The PDK used here is IHP SG13G2 with a modified .lib file: the timing, capacitance and power values were changed, while the .lef, .gds and wire RC files are unchanged. All results below are for the modified .lib, and differ from what the original PDK gives.

===== src/rtl/cursor_controller.sv =====
// Button-driven cell cursor for the Game-of-Life overlay: debounce, optional auto-repeat,
// frame-synchronous wrapping moves, and a valid/ready cell-toggle request.
// Build option: define CURSOR_AUTOREPEAT_EN to include the per-direction hold/repeat logic.
module cursor_controller #(
  parameter int H_RES           = 640,
  parameter int V_RES           = 480,
  parameter int CELL_SIZE       = 8,
  parameter int DEBOUNCE_CYCLES = 250000,
  parameter int REPEAT_DELAY    = 12500000,
  parameter int REPEAT_RATE     = 2500000
) (
  input  logic                                clk,
  input  logic                                rst_n,
  input  logic                                btnUp,
  input  logic                                btnDown,
  input  logic                                btnLeft,
  input  logic                                btnRight,
  input  logic                                btnSel,
  input  logic                                frameStart,
  output logic [$clog2(H_RES)-1:0]            cursorX,
  output logic [$clog2(V_RES)-1:0]            cursorY,
  output logic [$clog2(H_RES/CELL_SIZE)-1:0]  cellX,
  output logic [$clog2(V_RES/CELL_SIZE)-1:0]  cellY,
  output logic                                toggleValid,
  output logic [$clog2(H_RES/CELL_SIZE)-1:0]  toggleX,
  output logic [$clog2(V_RES/CELL_SIZE)-1:0]  toggleY,
  input  logic                                toggleReady
);

  localparam int H_CELLS = H_RES / CELL_SIZE;
  localparam int V_CELLS = V_RES / CELL_SIZE;
  localparam int XW      = $clog2(H_RES);
  localparam int YW      = $clog2(V_RES);
  localparam int CXW     = $clog2(H_CELLS);
  localparam int CYW     = $clog2(V_CELLS);
  localparam int SH      = $clog2(CELL_SIZE);
  localparam int DBW     = $clog2(DEBOUNCE_CYCLES + 1);
  localparam int RST_CX  = H_CELLS / 2;
  localparam int RST_CY  = V_CELLS / 2;

  // Button order: 0 up, 1 down, 2 left, 3 right, 4 sel.
  logic [4:0]     raw;
  logic [4:0]     sync1_p0, sync2_p1;
  logic [4:0]     db_p2, db_d;
  logic [DBW-1:0] dcnt [5];
  logic [4:0]     press;
  logic [3:0]     step;
  logic [3:0]     pend;
  logic [3:0]     eff;

  assign raw = {btnSel, btnRight, btnLeft, btnDown, btnUp};

  function automatic logic [CXW-1:0] wrap_x(input logic [CXW-1:0] c,
                                            input logic inc, input logic dec);
    logic [CXW-1:0] r;
    r = c;
    if (inc && !dec)
      r = (c == CXW'(H_CELLS - 1)) ? '0 : c + 1'b1;
    else if (dec && !inc)
      r = (c == '0) ? CXW'(H_CELLS - 1) : c - 1'b1;
    return r;
  endfunction

  function automatic logic [CYW-1:0] wrap_y(input logic [CYW-1:0] c,
                                            input logic inc, input logic dec);
    logic [CYW-1:0] r;
    r = c;
    if (inc && !dec)
      r = (c == CYW'(V_CELLS - 1)) ? '0 : c + 1'b1;
    else if (dec && !inc)
      r = (c == '0) ? CYW'(V_CELLS - 1) : c - 1'b1;
    return r;
  endfunction

  // Stage p0/p1: two-flop synchronizer for the asynchronous buttons
  always_ff @(posedge clk or negedge rst_n) begin
    if (!rst_n) begin
      sync1_p0 <= '0;
      sync2_p1 <= '0;
    end else begin
      sync1_p0 <= raw;
      sync2_p1 <= sync1_p0;
    end
  end

  // Stage p2: debounce; the level flips only after an unbroken run at the new value
  always_ff @(posedge clk or negedge rst_n) begin
    if (!rst_n) begin
      for (int i = 0; i < 5; i++) dcnt[i] <= '0;
      db_p2 <= '0;
      db_d  <= '0;
    end else begin
      db_d <= db_p2;
      for (int i = 0; i < 5; i++) begin
        if (sync2_p1[i] == db_p2[i]) begin
          dcnt[i] <= '0;
        end else if (dcnt[i] == DBW'(DEBOUNCE_CYCLES - 1)) begin
          dcnt[i]  <= '0;
          db_p2[i] <= sync2_p1[i];
        end else begin
          dcnt[i] <= dcnt[i] + 1'b1;
        end
      end
    end
  end

  assign press = db_p2 & ~db_d;

`ifdef CURSOR_AUTOREPEAT_EN
  localparam int RMAX = (REPEAT_DELAY > REPEAT_RATE) ? REPEAT_DELAY : REPEAT_RATE;
  localparam int RCW  = $clog2(RMAX + 1);

  typedef enum logic [1:0] {HOLD_IDLE, HOLD_DELAY, HOLD_REPEAT} hold_t;

  hold_t          hold_q [4];
  hold_t          hold_d [4];
  logic [RCW-1:0] rcnt_q [4];
  logic [RCW-1:0] rcnt_d [4];
  logic [3:0]     hstep;

  always_ff @(posedge clk or negedge rst_n) begin
    if (!rst_n) begin
      for (int i = 0; i < 4; i++) begin
        hold_q[i] <= HOLD_IDLE;
        rcnt_q[i] <= '0;
      end
    end else begin
      for (int i = 0; i < 4; i++) begin
        hold_q[i] <= hold_d[i];
        rcnt_q[i] <= rcnt_d[i];
      end
    end
  end

  always_comb begin
    hstep = '0;
    for (int i = 0; i < 4; i++) begin
      hold_d[i] = hold_q[i];
      rcnt_d[i] = rcnt_q[i];
      case (hold_q[i])
        HOLD_IDLE: begin
          if (press[i]) begin
            hold_d[i] = HOLD_DELAY;
            rcnt_d[i] = '0;
          end
        end
        HOLD_DELAY: begin
          if (!db_p2[i]) begin
            hold_d[i] = HOLD_IDLE;
          end else if (rcnt_q[i] == RCW'(REPEAT_DELAY - 1)) begin
            hstep[i]  = 1'b1;
            hold_d[i] = HOLD_REPEAT;
            rcnt_d[i] = '0;
          end else begin
            rcnt_d[i] = rcnt_q[i] + 1'b1;
          end
        end
        HOLD_REPEAT: begin
          if (!db_p2[i]) begin
            hold_d[i] = HOLD_IDLE;
          end else if (rcnt_q[i] == RCW'(REPEAT_RATE - 1)) begin
            hstep[i]  = 1'b1;
            rcnt_d[i] = '0;
          end else begin
            rcnt_d[i] = rcnt_q[i] + 1'b1;
          end
        end
        default: hold_d[i] = HOLD_IDLE;
      endcase
    end
  end

  assign step = press[3:0] | hstep;
`else
  assign step = press[3:0];
`endif

  // A step arriving on the frameStart cycle is folded into that frame's move.
  assign eff = pend | step;

  always_ff @(posedge clk or negedge rst_n) begin
    if (!rst_n) begin
      pend  <= '0;
      cellX <= CXW'(RST_CX);
      cellY <= CYW'(RST_CY);
    end else if (frameStart) begin
      pend  <= '0;
      cellX <= wrap_x(cellX, eff[3], eff[2]);
      cellY <= wrap_y(cellY, eff[1], eff[0]);
    end else begin
      pend <= pend | step;
    end
  end

  // Cell-to-pixel mapping: one register stage after the cell position
  always_ff @(posedge clk or negedge rst_n) begin
    if (!rst_n) begin
      cursorX <= XW'(RST_CX * CELL_SIZE + CELL_SIZE / 2);
      cursorY <= YW'(RST_CY * CELL_SIZE + CELL_SIZE / 2);
    end else begin
      cursorX <= (XW'(cellX) << SH) | XW'(CELL_SIZE / 2);
      cursorY <= (YW'(cellY) << SH) | YW'(CELL_SIZE / 2);
    end
  end

  // Completion has priority, so a Sel press on the accept cycle is dropped.
  always_ff @(posedge clk or negedge rst_n) begin
    if (!rst_n) begin
      toggleValid <= 1'b0;
      toggleX     <= '0;
      toggleY     <= '0;
    end else if (toggleValid && toggleReady) begin
      toggleValid <= 1'b0;
    end else if (!toggleValid && press[4]) begin
      toggleValid <= 1'b1;
      toggleX     <= cellX;
      toggleY     <= cellY;
    end
  end

endmodule

===== config.mk =====
export PLATFORM = ihp-sg13g2
export DESIGN_NAME = cursor_controller
export DESIGN_NICKNAME = d
export VERILOG_FILES = /design/src/rtl/cursor_controller.sv
export SDC_FILE = /design/constraint.sdc
export NUM_CORES = 1
export LEC_CHECK = 0
export ABC_AREA = 1
export BUFFER_PORTS_ARGS = -buffer_cell sg13g2_buf_2
export CORE_MARGIN = 24
export CORE_UTILIZATION = 45
export DETAILED_ROUTE_END_ITERATION = 8
export LIB_FILES = /design/modified/sg13g2_stdcell_typ_1p20V_25C.lib
export PLACE_DENSITY = 0.77
export SYNTH_ARGS = -nofsm -noshare
export SYNTH_HDL_FRONTEND = slang
export SYNTH_SLANG_ARGS = --single-unit

===== constraint.sdc =====
create_clock -name clk -period 1.7 [get_ports clk]
set_input_delay 0.34 -clock clk [delete_from_list [all_inputs] [get_ports clk]]
set_output_delay 0.34 -clock clk [all_outputs]
set_load 0.05 [all_outputs]

===== ihp-sg13g2_excerpts/config.mk =====
# Excerpt of ihp-sg13g2/config.mk
# A value set with ?= is a default, which the design's own settings replace.
export DONT_USE_CELLS += \
sg13g2_lgcp_1 \
sg13g2_sighold \
sg13g2_slgcp_1 \
sg13g2_dfrbp_2
export CORE_MARGIN ?= 17.5
export PLACE_DENSITY ?= 0.65
export MIN_ROUTING_LAYER    ?= Metal2
export MAX_ROUTING_LAYER    ?= Metal5

===== ihp-sg13g2_excerpts/tech.lef =====
# Excerpt of ihp-sg13g2/lef/sg13g2_tech.lef
LAYER Metal1
  TYPE ROUTING ;
  DIRECTION HORIZONTAL ;
  PITCH 0.42 ;
  WIDTH 0.16 ;
END Metal1
LAYER Metal2
  TYPE ROUTING ;
  DIRECTION VERTICAL ;
  PITCH 0.48 ;
  WIDTH 0.20 ;
END Metal2
LAYER Metal3
  TYPE ROUTING ;
  DIRECTION HORIZONTAL ;
  PITCH 0.42 ;
  WIDTH 0.20 ;
END Metal3
LAYER Metal4
  TYPE ROUTING ;
  DIRECTION VERTICAL ;
  PITCH 0.48 ;
  WIDTH 0.20 ;
END Metal4
LAYER Metal5
  TYPE ROUTING ;
  DIRECTION HORIZONTAL ;
  PITCH 0.42 ;
  WIDTH 0.20 ;
END Metal5
# Excerpt of ihp-sg13g2/lef/sg13g2_stdcell.lef
SITE CoreSite
  CLASS CORE ;
  SIZE 0.48 BY 3.78 ;
END CoreSite

===== ihp-sg13g2_excerpts/setRC.tcl =====
# Excerpt of ihp-sg13g2/setRC.tcl
# kohm/um and pF/um, for estimates until the routed wires are extracted.
set_layer_rc -layer Metal2 -resistance 2.53519E-03 -capacitance 1.69121E-04
set_layer_rc -layer Metal3 -resistance 1.54329E-03 -capacitance 1.82832E-04
set_layer_rc -layer Metal4 -resistance 6.31424E-04 -capacitance 1.66454E-04
set_layer_rc -layer Metal5 -resistance 6.84051E-04 -capacitance 8.57431E-05
set_wire_rc -signal -resistance 2.07259E-03 -capacitance 1.73072E-04
set_wire_rc -clock -resistance 2.48603E-03 -capacitance 1.44812E-04

===== ihp-sg13g2_excerpts/modified/cells.lib =====
/* Modified .lib (not the original IHP SG13G2 values) */
/* Excerpt of the modified library that the flow read. Cells: for some kinds of gate, the type with
   the most instances after synthesis of the first run. It also covers part of the worst setup path
   after layout of the first run. Delay tables are given for some arcs of that path, cut to the rows
   and columns near its slews and loads. The other tables are samples, cut to their first index
   points. Everything else is left out. */
/* /design/modified/sg13g2_stdcell_typ_1p20V_25C.lib (modified) */
library (sg13g2_stdcell_typ_1p20V_25C) {
  delay_model : table_lookup;
  capacitive_load_unit (1,pf);
  leakage_power_unit : "1pW";
  time_unit : "1ns";
  voltage_unit : "1V";
  nom_voltage : 1.2;
  power_lut_template (POWER_7x7ds1) {
    variable_1 : input_transition_time;
    variable_2 : total_output_net_capacitance;
  }
  lu_table_template (TIMING_DELAY_7x7ds1) {
    variable_1 : input_net_transition;
    variable_2 : total_output_net_capacitance;
  }
  power_lut_template (passive_POWER_7x1ds1) {
    variable_1 : input_transition_time;
  }
  cell (sg13g2_a21oi_1) {
    area : 9.072;
    cell_leakage_power : 170.571;
    pin (Y) {
      direction : "output";
      function : "!((A1*A2)+B1)";
      max_capacitance : 0.3;
      timing () {
        related_pin : "A1";
        timing_sense : negative_unate;
        timing_type : combinational;
        cell_rise (TIMING_DELAY_7x7ds1) {
          index_1 ("0.0186, 0.0966, 0.174");
          index_2 ("0.001, 0.0234");
          values ( \
            "0.0379973, 0.144749", \
            "0.0588447, 0.171041", \
            "0.0702566, 0.193146" \
          );
        }
      }
      internal_power () {
        related_pin : "B1";
        rise_power (POWER_7x7ds1) {
          index_1 ("0.0186, 0.0966, 0.174");
          index_2 ("0.001, 0.0234");
          values ( \
            "0.00167563, 0.00200996", \
            "0.00163122, 0.00182401", \
            "0.00174628, 0.00176681" \
          );
        }
      }
    }
    pin (A1) {
      direction : "input";
      capacitance : 0.00204947;
    }
    pin (A2) {
      direction : "input";
      capacitance : 0.00207365;
    }
    pin (B1) {
      direction : "input";
      capacitance : 0.00195724;
    }
  }
  cell (sg13g2_and2_1) {
    area : 9.072;
    cell_leakage_power : 194.03;
    pin (X) {
      direction : "output";
      function : "(A*B)";
      max_capacitance : 0.3;
      timing () {
        related_pin : "A";
        timing_sense : positive_unate;
        timing_type : combinational;
        cell_rise (TIMING_DELAY_7x7ds1) {
          index_1 ("0.0186, 0.0966");
          index_2 ("0.001, 0.0234");
          values ( \
            "0.0835348, 0.170203", \
            "0.124094, 0.211989" \
          );
        }
      }
    }
    pin (A) {
      direction : "input";
      capacitance : 0.00259341;
    }
    pin (B) {
      direction : "input";
      capacitance : 0.00258684;
    }
  }
  cell (sg13g2_buf_1) {
    area : 7.2576;
    cell_leakage_power : 123.555;
    pin (X) {
      direction : "output";
      function : "A";
      max_capacitance : 0.3;
      timing () {
        related_pin : "A";
        timing_sense : positive_unate;
        timing_type : combinational;
        cell_rise (TIMING_DELAY_7x7ds1) {
          index_1 ("0.0186, 0.0966, 0.174");
          index_2 ("0.001, 0.0234");
          values ( \
            "0.0497009, 0.115315", \
            "0.0829743, 0.149228", \
            "0.103788, 0.170779" \
          );
        }
      }
    }
    pin (A) {
      direction : "input";
      capacitance : 0.00156174;
    }
  }
  cell (sg13g2_dfrbpq_1) {
    area : 48.9888;
    cell_leakage_power : 1031.24;
    pin (Q) {
      direction : "output";
      function : "IQ";
      max_capacitance : 0.3;
      timing () {
        related_pin : "CLK";
        timing_sense : non_unate;
        timing_type : rising_edge;
        cell_rise (TIMING_DELAY_7x7ds1) {
          index_1 ("0.0186, 0.0966");
          index_2 ("0.001, 0.0234, 0.039");
          values ( \
            "0.165691, 0.234849, 0.280764", \
            "0.205516, 0.275284, 0.321322" \
          );
        }
      }
    }
    pin (CLK) {
      direction : "input";
      capacitance : 0.00235423;
      internal_power () {
        rise_power (passive_POWER_7x1ds1) {
          index_1 ("0.0186, 0.0966, 0.174");
          values ( \
            "0.00872697, 0.0084218, 0.00844265" \
          );
        }
      }
    }
    pin (D) {
      direction : "input";
      capacitance : 0.00120668;
    }
    pin (RESET_B) {
      direction : "input";
      capacitance : 0.00432366;
    }
    ff (IQ,IQN) {
      clear : "RESET_B'";
      clocked_on : "CLK";
      next_state : "D";
    }
  }
  cell (sg13g2_inv_1) {
    area : 5.4432;
    cell_leakage_power : 120.336;
    pin (Y) {
      direction : "output";
      function : "!(A)";
      max_capacitance : 0.3;
      timing () {
        related_pin : "A";
        timing_sense : negative_unate;
        timing_type : combinational;
        cell_rise (TIMING_DELAY_7x7ds1) {
          index_1 ("0.0186, 0.0966");
          index_2 ("0.001, 0.0234, 0.039");
          values ( \
            "0.0148066, 0.0611258, 0.0922586", \
            "0.02868, 0.0917129, 0.124086" \
          );
        }
      }
      internal_power () {
        related_pin : "A";
        rise_power (POWER_7x7ds1) {
          index_1 ("0.0186, 0.0966, 0.174");
          index_2 ("0.001, 0.0234");
          values ( \
            "0.000835104, 0.00107389", \
            "0.000834856, 0.000940968", \
            "0.00093577, 0.000910333" \
          );
        }
      }
    }
    pin (A) {
      direction : "input";
      capacitance : 0.00217926;
    }
  }
  cell (sg13g2_mux2_1) {
    area : 18.144;
    cell_leakage_power : 440.947;
    pin (X) {
      direction : "output";
      function : "(!S*A0)+(S*A1)";
      max_capacitance : 0.3;
      timing () {
        related_pin : "A0";
        timing_sense : positive_unate;
        timing_type : combinational;
        cell_rise (TIMING_DELAY_7x7ds1) {
          index_1 ("0.0186, 0.0966, 0.174");
          index_2 ("0.001, 0.0234");
          values ( \
            "0.0824283, 0.156109", \
            "0.119481, 0.193509", \
            "0.144695, 0.219655" \
          );
        }
      }
    }
    pin (A0) {
      direction : "input";
      capacitance : 0.0020298;
    }
    pin (A1) {
      direction : "input";
      capacitance : 0.00210577;
    }
    pin (S) {
      direction : "input";
      capacitance : 0.00368673;
    }
  }
  cell (sg13g2_nand2_1) {
    area : 7.2576;
    cell_leakage_power : 139.742;
    pin (Y) {
      direction : "output";
      function : "!(A*B)";
      max_capacitance : 0.3;
    }
    pin (A) {
      direction : "input";
      capacitance : 0.00282821;
    }
    pin (B) {
      direction : "input";
      capacitance : 0.00291856;
    }
  }
  cell (sg13g2_nand2_2) {
    area : 10.8864;
    pin (Y) {
      direction : "output";
      function : "!(A*B)";
      max_capacitance : 0.6;
      timing () {
        related_pin : "A";
        timing_sense : negative_unate;
        timing_type : combinational;
        cell_fall (TIMING_DELAY_7x7ds1) {
          index_1 ("0.0186, 0.0966");
          index_2 ("0.001, 0.0468");
          values ( \
            "0.0288694, 0.133626", \
            "0.0506108, 0.17668" \
          );
        }
      }
    }
    pin (A) {
      direction : "input";
      capacitance : 0.00547979;
    }
    pin (B) {
      direction : "input";
      capacitance : 0.00559887;
    }
  }
  cell (sg13g2_nor2_1) {
    area : 7.2576;
    cell_leakage_power : 195.699;
    pin (Y) {
      direction : "output";
      function : "!(A+B)";
      max_capacitance : 0.3;
    }
    pin (A) {
      direction : "input";
      capacitance : 0.00231092;
    }
    pin (B) {
      direction : "input";
      capacitance : 0.00221849;
    }
  }
  cell (sg13g2_nor3_2) {
    area : 16.3296;
    pin (Y) {
      direction : "output";
      function : "!(A+B+C)";
      max_capacitance : 0.6;
      timing () {
        related_pin : "A";
        timing_sense : negative_unate;
        timing_type : combinational;
        cell_rise (TIMING_DELAY_7x7ds1) {
          index_1 ("0.0186, 0.0966, 0.174");
          index_2 ("0.001, 0.0468");
          values ( \
            "0.0788971, 0.3102", \
            "0.107226, 0.341114", \
            "0.124046, 0.365677" \
          );
        }
      }
    }
    pin (A) {
      direction : "input";
      capacitance : 0.00437736;
    }
    pin (B) {
      direction : "input";
      capacitance : 0.00437137;
    }
    pin (C) {
      direction : "input";
      capacitance : 0.00423461;
    }
  }
  cell (sg13g2_o21ai_1) {
    area : 9.072;
    cell_leakage_power : 252.014;
    pin (Y) {
      direction : "output";
      function : "!((A1+A2)*B1)";
      max_capacitance : 0.3;
      timing () {
        related_pin : "A2";
        timing_sense : negative_unate;
        timing_type : combinational;
        cell_fall (TIMING_DELAY_7x7ds1) {
          index_1 ("0.0186, 0.0966, 0.174");
          index_2 ("0.001, 0.0234");
          values ( \
            "0.0361766, 0.122979", \
            "0.0575604, 0.155242", \
            "0.0692496, 0.18184" \
          );
        }
      }
    }
    pin (A1) {
      direction : "input";
      capacitance : 0.00320297;
    }
    pin (A2) {
      direction : "input";
      capacitance : 0.00317357;
    }
    pin (B1) {
      direction : "input";
      capacitance : 0.00304915;
    }
  }
  cell (sg13g2_or4_1) {
    area : 14.5152;
    cell_leakage_power : 233.325;
    pin (X) {
      direction : "output";
      function : "(A+B+C+D)";
      max_capacitance : 0.3;
      timing () {
        related_pin : "A";
        timing_sense : positive_unate;
        timing_type : combinational;
        cell_rise (TIMING_DELAY_7x7ds1) {
          index_1 ("0.0186, 0.0966");
          index_2 ("0.001, 0.0234, 0.039");
          values ( \
            "0.0547155, 0.111125, 0.146915", \
            "0.0896103, 0.145896, 0.181698" \
          );
        }
      }
    }
    pin (A) {
      direction : "input";
      capacitance : 0.00243258;
    }
    pin (B) {
      direction : "input";
      capacitance : 0.00234732;
    }
    pin (C) {
      direction : "input";
      capacitance : 0.00231653;
    }
    pin (D) {
      direction : "input";
      capacitance : 0.00223935;
    }
  }
  cell (sg13g2_tiehi) {
    area : 7.2576;
    cell_leakage_power : 85.3572;
    pin (L_HI) {
      direction : "output";
      function : "1";
    }
  }
  cell (sg13g2_xnor2_1) {
    area : 14.5152;
    cell_leakage_power : 247.354;
    pin (Y) {
      direction : "output";
      function : "!(A^B)";
      max_capacitance : 0.3;
      timing () {
        related_pin : "A";
        timing_sense : non_unate;
        timing_type : combinational;
        cell_rise (TIMING_DELAY_7x7ds1) {
          index_1 ("0.0186, 0.0966");
          index_2 ("0.001, 0.0234");
          values ( \
            "0.0652753, 0.223698", \
            "0.0983254, 0.2623" \
          );
        }
      }
    }
    pin (A) {
      direction : "input";
      capacitance : 0.00382282;
    }
    pin (B) {
      direction : "input";
      capacitance : 0.00346005;
    }
  }
}

Results with the modified .lib:
The excerpt's cells in the synthesized netlist of the first run
{"cell_type": "inv_1", "count": 188, "area_um2": 1023.3}
{"cell_type": "dfrbpq_1", "count": 154, "area_um2": 7544.3}
{"cell_type": "a21oi_1", "count": 97, "area_um2": 880.0}
{"cell_type": "nor2_1", "count": 85, "area_um2": 616.9}
{"cell_type": "nand2_1", "count": 42, "area_um2": 304.8}
{"cell_type": "o21ai_1", "count": 34, "area_um2": 308.4}
{"cell_type": "buf_1", "count": 33, "area_um2": 239.5}
{"cell_type": "nor3_2", "count": 27, "area_um2": 440.9}
{"cell_type": "xnor2_1", "count": 9, "area_um2": 130.6}
{"cell_type": "mux2_1", "count": 5, "area_um2": 90.7}
{"cell_type": "nand2_2", "count": 5, "area_um2": 54.4}
{"cell_type": "or4_1", "count": 2, "area_um2": 29.0}
{"cell_type": "and2_1", "count": 1, "area_um2": 9.1}
{"cell_type": "tiehi", "count": 1, "area_um2": 7.3}
{"cell_type": "types not in the excerpt (13)", "count": 118, "area_um2": 1244.5}
{"cell_type": "all cells", "count": 801, "area_um2": 12923.8}

Worst setup path after layout of the first run, arc by arc
Extracted parasitics: loads include the wires, and delays are computed at the effective capacitance, not at the whole load.
{"block": "layout_path_start", "kind": "reg2reg", "launch_clk_at_ns": 0.3208}
{"cell_type": "dfrbpq_1", "pins": "CLK->Q", "edges": "rise->rise", "input_wire_delay_ns": 0.0000, "in_slew_ns": 0.0239, "fanout": 4, "output_load_pF": 0.0165, "cell_delay_ns": 0.2161, "t_out_ns": 0.5370}
{"cell_type": "nand2_2", "pins": "A->Y", "edges": "rise->fall", "input_wire_delay_ns": 0.0001, "in_slew_ns": 0.0794, "fanout": 3, "output_load_pF": 0.0131, "cell_delay_ns": 0.0778, "t_out_ns": 0.6149}
{"cell_type": "nor3_2", "pins": "A->Y", "edges": "fall->rise", "input_wire_delay_ns": 0.0000, "in_slew_ns": 0.0607, "fanout": 3, "output_load_pF": 0.0130, "cell_delay_ns": 0.1552, "t_out_ns": 0.7702}
{"cell_type": "nand4_1", "pins": "B->Y", "edges": "rise->fall", "input_wire_delay_ns": 0.0002, "in_slew_ns": 0.1290, "fanout": 3, "output_load_pF": 0.0115, "cell_delay_ns": 0.2014, "t_out_ns": 0.9719}
{"cell_type": "nor3_2", "pins": "A->Y", "edges": "fall->rise", "input_wire_delay_ns": 0.0001, "in_slew_ns": 0.1700, "fanout": 3, "output_load_pF": 0.0115, "cell_delay_ns": 0.1784, "t_out_ns": 1.1504}
{"cell_type": "buf_1", "pins": "A->X", "edges": "rise->rise", "input_wire_delay_ns": 0.0001, "in_slew_ns": 0.1267, "fanout": 1, "output_load_pF": 0.0059, "cell_delay_ns": 0.1057, "t_out_ns": 1.2562}
{"cell_type": "buf_1", "pins": "A->X", "edges": "rise->rise", "input_wire_delay_ns": 0.0001, "in_slew_ns": 0.0370, "fanout": 1, "output_load_pF": 0.0061, "cell_delay_ns": 0.0725, "t_out_ns": 1.3288}
{"cell_type": "buf_1", "pins": "A->X", "edges": "rise->rise", "input_wire_delay_ns": 0.0001, "in_slew_ns": 0.0344, "fanout": 1, "output_load_pF": 0.0034, "cell_delay_ns": 0.0635, "t_out_ns": 1.3924}
{"cell_type": "buf_1", "pins": "A->X", "edges": "rise->rise", "input_wire_delay_ns": 0.0000, "in_slew_ns": 0.0243, "fanout": 1, "output_load_pF": 0.0044, "cell_delay_ns": 0.0620, "t_out_ns": 1.4544}
{"cell_type": "buf_1", "pins": "A->X", "edges": "rise->rise", "input_wire_delay_ns": 0.0000, "in_slew_ns": 0.0274, "fanout": 1, "output_load_pF": 0.0072, "cell_delay_ns": 0.0717, "t_out_ns": 1.5262}
{"cell_type": "buf_1", "pins": "A->X", "edges": "rise->rise", "input_wire_delay_ns": 0.0001, "in_slew_ns": 0.0384, "fanout": 1, "output_load_pF": 0.0035, "cell_delay_ns": 0.0655, "t_out_ns": 1.5918}
{"cell_type": "buf_1", "pins": "A->X", "edges": "rise->rise", "input_wire_delay_ns": 0.0000, "in_slew_ns": 0.0248, "fanout": 1, "output_load_pF": 0.0037, "cell_delay_ns": 0.0604, "t_out_ns": 1.6522}
{"cell_type": "buf_1", "pins": "A->X", "edges": "rise->rise", "input_wire_delay_ns": 0.0000, "in_slew_ns": 0.0252, "fanout": 1, "output_load_pF": 0.0067, "cell_delay_ns": 0.0692, "t_out_ns": 1.7214}
{"cell_type": "buf_1", "pins": "A->X", "edges": "rise->rise", "input_wire_delay_ns": 0.0001, "in_slew_ns": 0.0364, "fanout": 1, "output_load_pF": 0.0055, "cell_delay_ns": 0.0704, "t_out_ns": 1.7919}
{"cell_type": "o21ai_1", "pins": "A2->Y", "edges": "rise->fall", "input_wire_delay_ns": 0.0001, "in_slew_ns": 0.0320, "fanout": 1, "output_load_pF": 0.0024, "cell_delay_ns": 0.0456, "t_out_ns": 1.8375}
{"cell_type": "inv_1", "pins": "A->Y", "edges": "fall->rise", "input_wire_delay_ns": 0.0000, "in_slew_ns": 0.0372, "fanout": 1, "output_load_pF": 0.0028, "cell_delay_ns": 0.0221, "t_out_ns": 1.8596}
{"block": "layout_capture", "t_arrival_ns": 1.8597, "required_ns": 1.9014, "path_slack_ns": 0.0417}

Results with the modified .lib:
==> results of run 1 <==
==> synth_stat cells <==
cell	instances
nand3_1	9
nand4_1	27
nor2b_2	4
o21ai_1	34
a22oi_1	5
nor4_1	13
nor3_1	22
nor2_1	85
buf_1	33
xnor2_1	9
nor3_2	27
nand3b_1	9
xor2_1	7
nand2_2	5
and2_1	1
mux2_1	5
nand2_1	42
a221oi_1	1
or4_1	2
nand2b_1	14
nor2b_1	4
dfrbpq_1	154
tiehi	1
a21oi_1	97
nor2_2	2
tielo	1
inv_1	188
==> area by class of cell <==
class / instances / area, µm²
multi-input cells: 424 / 4130
clock buffers: 55 / 1590
fillers: 1430 / 12700
tie cells: 6 / 43.5
inverters: 188 / 1020
flip-flops and latches: 154 / 7550
repair buffers: 142 / 1130
==> through the flow <==
stage	total power, mW	hold WS, ns
6_report	7.61	0.111
2_1_floorplan	4.32	0.194
5_1_grt	7.87	0.0629
4_1_cts	7.66	0.0925
3_3_place_gp	4.47	0.194
3_5_place_dp	4.48	0.195
==> power by group through the flow <==
stage / Sequential (mW) / Clock (mW) / Combinational, mW
floorplan: 4.12 / 0 / 0.201
global placement: 4.05 / 0 / 0.422
detailed placement: 4.05 / 0 / 0.428
CTS: 4.02 / 3.20 / 0.433
global route: 4.03 / 3.37 / 0.474
finish: 4.02 / 3.15 / 0.429
==> layer usage <==
metal	up-vias	GRT usage, %
Metal1	3002	-
Metal2	2574	14.9
Metal3	136	8.55
Metal4	0	0.00924
Metal5	-	0
==> layout by cell type, fill, tap and decap left out <==
cell,synthesis,final
buf_4,0,6
nand4_1,27,27
xnor2_1,9,9
dfrbpq_1,154,152
tiehi,1,2
dfrbpq_2,0,2
nor3_1,22,20
nand2b_1,14,14
nor4_1,13,13
o21ai_1,34,34
xor2_1,7,7
a21oi_1,97,95
buf_8,0,33
a221oi_1,1,1
and2_1,1,1
buf_2,0,57
nand2_1,42,41
nor3_2,27,29
buf_16,0,16
nor2_2,2,2
nor2b_2,4,4
buf_1,33,85
or4_1,2,2
inv_1,188,188
a22oi_1,5,5
nand3_1,9,9
tielo,1,4
nand2_2,5,6
nor2_1,85,85
mux2_1,5,5
a21oi_2,0,2
nand3b_1,9,9
nor2b_1,4,4
==> cells by family (layout without fill, tap and decap cells) <==
| logic type | after synthesis | in the layout |
|---|---|---|
| and+or+nand+nor | 266 | 266 |
| AOI/OAI and AO/OA | 137 | 137 |
| other | 2 | 6 |
| xor gates and xnor gates | 16 | 16 |
| muxes | 5 | 5 |
| DFF | 154 | 154 |
| buffers and inverters | 221 | 385 |
==> path summary, 6_finish.rpt <==
path | startpoint | end | cells after the start
worst max-delay path | dcnt[36] | dcnt[45] | 15
worst min-delay path | btnLeft | sync1_p0[2] | 1
worst max register to register | dcnt[36] | dcnt[45] | 15
worst min register to register | sync1_p0[0] | sync2_p1[0] | 0
max in group asynchronous | rst_n | dcnt[0] | 4
min in group asynchronous | rst_n | db_p2[3] | 1
==> sequential cells by signal, indices dropped and copies added, names as in the netlist <==
name / flops
sync1_p0: 5
pend: 4
db_d: 5
cursorY: 6
dcnt: 90
sync2_p1: 5
cellX: 7
cursorX: 7
toggleX: 7
db_p2: 5
toggleValid: 1
cellY: 6
toggleY: 6
==> timing repair <==
action / in CTS / in global routing
endpoints found under the setup margin: 0 / 17
endpoints found under the hold margin: 0 / 0
gates resized for setup: 0 / 8
setup buffers: 0 / 52
==> worst max-delay path: stages (launching register included) <==
cell,delay (ns)
dfrbpq_1,0.22
nand2_2,0.08
nor3_2,0.16
nand4_1,0.20
nor3_2,0.18
buf_1,0.11
buf_1,0.07
buf_1,0.06
buf_1,0.06
buf_1,0.07
buf_1,0.07
buf_1,0.06
buf_1,0.07
buf_1,0.07
o21ai_1,0.05
inv_1,0.02
==> flow_metrics.env, run 1 <==
export IMPL_outcome="finished, violations left"
export IMPL_violations="fanout limit"
export IMPL_synthSimpleGateAreaFrac_pct=19.5
export IMPL_yosysTopAreaCell="dfrbpq_1"
export IMPL_p_int_mw=6.22
export IMPL_startpoint_type="flip-flop"
export IMPL_fin_ws_ns=0.0417
export IMPL_vias_per_cell=5.89
export IMPL_p_switching_mw=1.39
export IMPL_crit_fanout=4
export IMPL_synthToLayoutAreaGrowth_pct=19.7
export IMPL_synth_compound_area_share_pct=9.73
export IMPL_end_kind="flip-flop"
export IMPL_ys_types=27
export IMPL_clock_root_buffer="buf_8"
export IMPL_clock_path_buffers=3
export IMPL_cap_violations=0
export IMPL_drt_first_pass_iters=4
export IMPL_finalSetupViolCount=0
export IMPL_yosysTopAreaCellShare_pct=58.4
export IMPL_muxShareOfSynthArea_pct=0.702
export IMPL_final_util_pct=54.9
export IMPL_tns_ns=0
export IMPL_max_freq_mhz=603
export IMPL_seq_area_frac_synth_pct=58.4
export IMPL_pre_cts_slack_ns=0.0841
export IMPL_postRouteAntennaNets=0
export IMPL_metal3_wirelength_mm=8.39
export IMPL_rsz0062_at_grt="true"
export IMPL_finalMaxSlewViolations=0
export IMPL_cts_hold_buf=0
export IMPL_synth_xor_area_share_pct=1.80
export IMPL_nWellTaps=0
export IMPL_grt_max_degree=17
export IMPL_power_density_nw_per_um2=492
export IMPL_synth_comb_area_leader="simple AND/OR/NAND/NOR gates"
export IMPL_die_w_um=217
export IMPL_switching_share_pct=18.2
export IMPL_drv_fanout=1
export IMPL_stdcell_area_um2=15500
export IMPL_cts_made_buffers=49
export IMPL_htree_levels=5
export IMPL_post_dp_cell_area_um2=13500
export IMPL_track_usage_pct=5.70
export IMPL_relSlewSlack_pct=81.4
export IMPL_ys_ff_latch=154
export IMPL_clock_sinks=154
export IMPL_synth_warnings=1
export IMPL_drt_iter0_markers=249
export IMPL_power_leakage_nw=1370
export IMPL_n_antenna_cell=0
export IMPL_hpwl_mm=14.0
export IMPL_dp_cells=862
export IMPL_grt_pass1_vias=5487
export IMPL_finalCritPeriodShare_pct=97.5
export IMPL_wl_metal4_um=735
export IMPL_place_gp_congestion=0.505
export IMPL_min_period_ns=1.66
export IMPL_wirelength_mm=20.8
export IMPL_cts_tree="done"
export IMPL_pin_count=55
export IMPL_rows=44
export IMPL_coreArea_um2=28200
export IMPL_wire_per_inst_um=21.5
export IMPL_seq_power_share_pct=52.9
export IMPL_die_area_um2=47300
export IMPL_post_route_drc_count=0
export IMPL_portBuffers=48
export IMPL_hp_class="in2reg"
export IMPL_crit_required_ns=1.90
export IMPL_wl_metal2_mm=11.7
export IMPL_cp_arrival_ns=1.86
export IMPL_syn_avg_cell_area_um2=16.1
export IMPL_skew_ns=0.0138
export IMPL_drive_above_1_share_pct=16.2
export IMPL_tightest_slew_ns=0.465
export IMPL_p_clk_share_pct=41.5
export IMPL_grt_first_pass_wirelength_mm=32.6
export IMPL_synth_area_leaders="dfrbpq_1, inv_1, a21oi_1"
export IMPL_r2r_setup_slack_ns=0.04
export IMPL_syn_inst=801
export IMPL_highest_layer="Metal4"
export IMPL_syn_area_um2=12900
export IMPL_combinationalPowerShare_pct=5.6
export IMPL_die_h_um=217
export IMPL_ir_drop_mv=5.07
export IMPL_grt_ovfl_total=0
export IMPL_initial_core_util_pct=45.9
export IMPL_critPathKind="reg2reg"
export IMPL_via_count=5712
export IMPL_final_hold_viol_count=0
export IMPL_antenna_found_initial=0
export IMPL_path_clk_slew_ns=0.02
export IMPL_clock_latency_ns=0.32
export IMPL_final_cell_count_no_fill=969
export IMPL_nNetsFinal=974
Note: power is estimated with default switching activity, not from simulation.
==> inputs of run 2 (changes only) <==
--- a/config.mk
+++ b/config.mk
@@ -8,10 +8,10 @@
 export ABC_AREA = 1
 export BUFFER_PORTS_ARGS = -buffer_cell sg13g2_buf_2
 export CORE_MARGIN = 24
-export CORE_UTILIZATION = 45
+export CORE_UTILIZATION = 59
 export DETAILED_ROUTE_END_ITERATION = 8
 export LIB_FILES = /design/modified/sg13g2_stdcell_typ_1p20V_25C.lib
-export PLACE_DENSITY = 0.77
+export PLACE_DENSITY = 0.94
 export SYNTH_ARGS = -nofsm -noshare
 export SYNTH_HDL_FRONTEND = slang
 export SYNTH_SLANG_ARGS = --single-unit
Results with the modified .lib:
==> run 2 against run 1 <==
Compared with the run above:
- clock power increased by 2%
- the run ends with fanout limit, setup timing unresolved
- critical path type unchanged
- sequential power about the same
- first-iteration DRC count rose to 2.6 times the previous value
==> flow_metrics.env, run 2 (synthesis results as in run 1) <==
export IMPL_outcome="finished, violations left"
export IMPL_violations="fanout limit, setup timing"
export IMPL_dp_cells=862
export IMPL_wl_metal2_mm=14.9
export IMPL_max_freq_mhz=560
export IMPL_post_route_drc_count=0
export IMPL_ir_drop_mv=10.3
export IMPL_wirelength_mm=27.5
export IMPL_nNetsFinal=996
export IMPL_cts_made_buffers=49
export IMPL_startpoint_type="flip-flop"
export IMPL_cp_top_family="simple AND/OR/NAND/NOR gates"
export IMPL_min_period_ns=1.78
export IMPL_htree_levels=5
export IMPL_relSlewSlack_pct=88.2
export IMPL_path_clk_slew_ns=0.03
export IMPL_pre_cts_slack_ns=0.0271
export IMPL_grt_ovfl_total=0
export IMPL_power_leakage_nw=768
export IMPL_crit_path_max_incr_delay_ns=0.26
export IMPL_coreArea_um2=21200
export IMPL_cp_cell_sequence="buf_1 > nand2_1 > nor3_2 > nand4_1 > nor3_2 > nand4_1 > nor3_2 > buf_2 > a21oi_1 > nor3_1"
export IMPL_nFillCells=716
export IMPL_multi_input_area_um2=4150
export IMPL_die_h_um=196
export IMPL_final_hold_viol_count=0
export IMPL_regMostFlops="dcnt"
export IMPL_grt_max_degree=17
export IMPL_clock_sinks=154
export IMPL_postRouteAntennaNets=0
export IMPL_nWellTaps=0
export IMPL_crit_fanout=4
export IMPL_wire_per_inst_um=27.7
export IMPL_die_area_um2=38400
export IMPL_critPathBufInv=2
export IMPL_fin_ws_ns=-0.0847
export IMPL_antenna_found_initial=0
export IMPL_n_antenna_cell=0
export IMPL_final_util_pct=73.7
export IMPL_synthToLayoutAreaGrowth_pct=21.2
export IMPL_track_usage_pct=8.41
export IMPL_initial_core_util_pct=60.9
export IMPL_clock_root_buffer="buf_8"
export IMPL_cp_arrival_ns=1.96
export IMPL_grt_pass1_vias=5688
export IMPL_wl_metal4_mm=3.02
export IMPL_post_dp_cell_area_um2=13500
export IMPL_pin_count=55
export IMPL_cap_violations=0
export IMPL_grt_first_pass_wirelength_mm=38.3
export IMPL_crit_required_ns=1.87
export IMPL_finalMaxSlewViolations=0
export IMPL_rows=38
export IMPL_cpMostUsedCell="nor3_2"
export IMPL_cts_tree="done"
export IMPL_via_count=6607
export IMPL_layout_commonest_cell="inv_1"
export IMPL_place_gp_congestion=0.498
export IMPL_tightest_slew_ns=0.295
export IMPL_largest_reg_flops=90
export IMPL_cpMaxStageDelayCell="nand4_1"
export IMPL_r2r_setup_slack_ns=-0.08
export IMPL_critPathKind="reg2reg"
export IMPL_finalCritPeriodShare_pct=105
export IMPL_hpwl_mm=15.1
export IMPL_hp_class="in2reg"
export IMPL_die_w_um=196
export IMPL_power_density_nw_per_um2=491
export IMPL_metal3_wirelength_mm=9.49
export IMPL_finalSetupViolCount=5
export IMPL_drv_fanout=1
export IMPL_clock_path_buffers=3
export IMPL_portBuffers=48
export IMPL_drt_iter0_markers=653
export IMPL_layout_common_cells="inv_1, dfrbpq_1, buf_1"
export IMPL_skew_ns=0.00700
export IMPL_final_cell_count_no_fill=991
export IMPL_end_kind="flip-flop"
export IMPL_stdcell_area_um2=15700
export IMPL_vias_per_cell=6.67
export IMPL_drt_first_pass_iters=5
export IMPL_register_area_um2=7550
export IMPL_clock_latency_ns=0.32
export IMPL_drive_above_1_share_pct=16.8
-- run 2: changes by cell type in the layout (fill, tap and decap cells not counted) --
| cell | change |
|---|---|
| dfrbpq_2 | +3 |
| nor2_1 | -2 |
| a21oi_2 | -1 |
| dfrbpq_1 | -3 |
| a21oi_1 | +1 |
| buf_2 | +3 |
| nor3_1 | -2 |
| nor3_2 | +2 |
| buf_1 | +19 |
| nor2_2 | +2 |
-- run 2: worst register-to-register path, delay by kind of cell, from the launching register on --
family / cells / stage delay [ns]
compound gates: 1 / 0.05
buf+inv: 2 / 0.21
simple gates: 7 / 1.16
flops: 1 / 0.22
-- run 2: cell type report --
type,count,area share [%]
Sequential cell,154,48.2
Multi-Input combinational cell,424,26.5
Clock buffer,55,10.2
Timing Repair Buffer,164,8.30
Inverter,188,6.54
Tie cell,6,0.278
-- run 2: routing by layer --
| metal | track usage, % | part of all wire [%] | up-vias |
|---|---|---|---|
| Metal3 | 10.7 | 35 | 471 |
| Metal2 | 23.8 | 54 | 3090 |
| Metal4 | 0.674 | 11 | 4 |
| Metal5 | 0 | 0.040 | - |
| Metal1 | - | - | 3042 |
-- run 2: per-stage QoR --
stage,setup TNS (ns),total power [mW],hold WS (ns)
6_report,-0.255,7.69,0.109
5_1_grt,-1.54,7.91,0.0810
4_1_cts,0,7.68,0.0913
3_5_place_dp,0,4.49,0.195
3_3_place_gp,0,4.46,0.195
2_1_floorplan,0,4.32,0.194
-- run 2: report_power, final --
part	switching (mW)	internal, mW
sequential	0.0537	3.98
clock	1.05	2.15
combinational	0.360	0.0981
total	1.47	6.22
-- run 2: final timing paths --
check | cells past startpoint | to | startpoint
max in group asynchronous | 4 | dcnt[40] | rst_n
worst max register to register | 10 | dcnt[69] | dcnt[55]
min in group asynchronous | 2 | dcnt[29] | rst_n
worst min-delay path | 1 | sync1_p0[3] | btnRight
worst min register to register | 0 | sync2_p1[1] | sync1_p0[1]
worst max-delay path | 10 | dcnt[69] | dcnt[55]
-- run 2: what timing repair did --
action / CTS / global route
hold buffers: 0 / 0
pin swaps: 6 / 35
resized for setup: 1 / 13
setup endpoints to repair: 7 / 25
setup buffers: 8 / 66
==> inputs of run 3 (changes only) <==
--- a/config.mk
+++ b/config.mk
@@ -8,10 +8,10 @@
 export ABC_AREA = 1
 export BUFFER_PORTS_ARGS = -buffer_cell sg13g2_buf_2
 export CORE_MARGIN = 24
-export CORE_UTILIZATION = 59
+export CORE_UTILIZATION = 50
 export DETAILED_ROUTE_END_ITERATION = 8
 export LIB_FILES = /design/modified/sg13g2_stdcell_typ_1p20V_25C.lib
-export PLACE_DENSITY = 0.94
+export PLACE_DENSITY = 0.83
 export SYNTH_ARGS = -nofsm -noshare
 export SYNTH_HDL_FRONTEND = slang
 export SYNTH_SLANG_ARGS = --single-unit
Results with the modified .lib:
==> run 3 against run 2 <==
Compared with the run above:
- the flow still finishes with violations (fanout limit, setup timing)
- core utilization down 11 points
- wire length fell by 24%
- worst setup slack improved by 0.078 ns
- first-iteration DRC count is 55% lower
- total power fell by 1.5%
- cell count decreased by 2.4%
- via count shrank 14%
- sequential share of layout area up 0.56 points
- clock power is 2% lower
- count of clock-buffer cells in the layout unchanged
- non-clock buffer count shrank 24
- sequential power is essentially flat
- largest power group unchanged
==> flow_metrics.env, run 3 (synthesis results as in run 1) <==
export IMPL_finalSetupViolCount=1
export IMPL_outcome="finished, violations left"
export IMPL_cp_top_family="simple AND/OR/NAND/NOR gates"
export IMPL_rows=41
export IMPL_portBuffers=48
export IMPL_synthToLayoutAreaGrowth_pct=19.7
export IMPL_die_h_um=209
export IMPL_clock_latency_ns=0.32
export IMPL_layout_commonest_cell="inv_1"
export IMPL_cp_cell_sequence="nand3_1 > nor2_2 > nand2_2 > nor2b_2 > nand2_2 > nor3_2 > nand2_2 > nor2b_2 > nand2_2 > nor3_2 > buf_2 > nor2_2 > nor3_2"
export IMPL_postRouteAntennaNets=0
export IMPL_grt_pass1_vias=5389
export IMPL_fin_ws_ns=-0.00706
export IMPL_antenna_found_initial=0
export IMPL_grt_use_metal3_pct=9.36
export IMPL_drive_above_1_share_pct=16.8
export IMPL_wire_per_inst_um=21.5
export IMPL_holdWs_ns=0.110
export IMPL_cap_violations=0
export IMPL_track_usage_pct=6.25
export IMPL_cpMaxStageDelayCell="dfrbpq_2"
export IMPL_final_hold_viol_count=0
export IMPL_die_w_um=209
export IMPL_metal4_usage_pct=0.0615
export IMPL_die_area_um2=43600
export IMPL_grt_max_degree=17
export IMPL_crit_fanout=5
export IMPL_vias_per_cell=5.86
export IMPL_grt_first_pass_wirelength_mm=32.2
export IMPL_htree_levels=5
export IMPL_post_route_drc_count=0
export IMPL_finalCritPeriodShare_pct=100
export IMPL_max_freq_mhz=586
export IMPL_min_period_ns=1.71
export IMPL_skew_ns=0.00835
export IMPL_drv_fanout=1
export IMPL_power_leakage_nw=1060
export IMPL_drt_first_pass_iters=4
export IMPL_crit_required_ns=1.88
export IMPL_power_density_nw_per_um2=490
export IMPL_clock_path_buffers=3
export IMPL_critPathBufInv=1
export IMPL_drt_iter0_markers=293
export IMPL_final_util_pct=62.3
export IMPL_cpMostUsedCell="nand2_2"
export IMPL_wirelength_mm=20.8
export IMPL_pin_count=55
export IMPL_n_antenna_cell=0
export IMPL_cts_made_buffers=49
export IMPL_grt_busiest_layer="Metal2"
export IMPL_place_gp_congestion=0.482
export IMPL_clock_sinks=154
export IMPL_dp_cells=863
export IMPL_via_count=5664
export IMPL_cts_hold_buf=0
export IMPL_regMostFlops="dcnt"
export IMPL_hpwl_mm=14.4
export IMPL_clock_root_buffer="buf_8"
export IMPL_finalMaxSlewViolations=0
export IMPL_initial_core_util_pct=52.0
export IMPL_final_cell_count_no_fill=967
export IMPL_startpoint_type="flip-flop"
export IMPL_hp_class="in2reg"
export IMPL_cts_tree="done"
export IMPL_nNetsFinal=972
export IMPL_violations="fanout limit, setup timing"
export IMPL_grt_ovfl_total=0
export IMPL_end_kind="flip-flop"
export IMPL_largest_reg_flops=90
export IMPL_tightest_slew_ns=0.402
export IMPL_use_metal2_pct=16.3
export IMPL_critPathKind="reg2reg"
export IMPL_path_clk_slew_ns=0.02
export IMPL_nWellTaps=0
export IMPL_cp_arrival_ns=1.89
export IMPL_coreArea_um2=24800
export IMPL_relSlewSlack_pct=84.0
export IMPL_pre_cts_slack_ns=0.0464
export IMPL_crit_path_max_incr_delay_ns=0.20
export IMPL_layout_common_cells="inv_1, dfrbpq_1, a21oi_1"
export IMPL_ir_drop_mv=3.86
export IMPL_rsz0062_at_grt="true"
run 3: changes by cell type in the layout (fill, tap and decap cells not counted), sizes merged:
cell,previous run,this run
buf,219,195
run 3: layer usage:
| metal | vias up | wire (µm) |
|---|---|---|
| Metal3 | 156 | 8190 |
| Metal5 | - | 0 |
| Metal4 | 0 | 759 |
| Metal2 | 2514 | 11800 |
| Metal1 | 2994 | - |
run 3: area by class of cell:
class | instances | area (µm²)
fill | 1175 | 9370
sequential | 154 | 7550
multi-input combinational | 424 | 4140
clock buffer | 55 | 1590
timing repair buffer | 140 | 1120
inverter | 188 | 1020
tie | 6 | 43.5
run 3: power by group:
group	total [mW]	internal, mW	switching (mW)
Clock	3.13	2.15	0.979
Combinational	0.429	0.0979	0.331
Sequential	4.02	3.98	0.0451
Total	7.58	6.22	1.36
run 3: worst reg2reg max path, stage delays in order, from the launching register on:
cell	delay, ns
dfrbpq_2	0.20
nand3_1	0.12
nor2_2	0.14
nand2_2	0.08
nor2b_2	0.11
nand2_2	0.08
nor3_2	0.16
nand2_2	0.09
nor2b_2	0.08
nand2_2	0.08
nor3_2	0.19
buf_2	0.13
nor2_2	0.03
nor3_2	0.09
run 3: final timing paths:
check / start / to / slack (ns) / depth (start not counted)
max in group asynchronous: rst_n / dcnt[0] / 0.85 / 4
min in group asynchronous: rst_n / dcnt[43] / 0.27 / 1
worst min register to register: sync1_p0[1] / sync2_p1[1] / 0.20 / 0
worst min-delay path: btnUp / sync1_p0[0] / 0.11 / 1
worst max register to register: dcnt[18] / dcnt[32] / -0.007 / 13
worst max-delay path: dcnt[18] / dcnt[32] / -0.007 / 13
run 3: timing repair:
| item | 4_1_cts | 5_1_grt |
|---|---|---|
| gates resized for setup | 0 | 11 |
| setup buffers | 0 | 49 |
| endpoints found under the setup margin | 0 | 21 |
run 3: per-stage QoR:
stage | total power, mW | cell area (µm²) | TNS, ns
final | 7.58 | 15500 | -0.00706
after global routing | 7.83 | 15500 | -0.988
after CTS | 7.62 | 15100 | 0
after detailed placement | 4.48 | 13500 | 0
after global placement | 4.47 | 13500 | 0
after floorplan | 4.32 | 13000 | 0
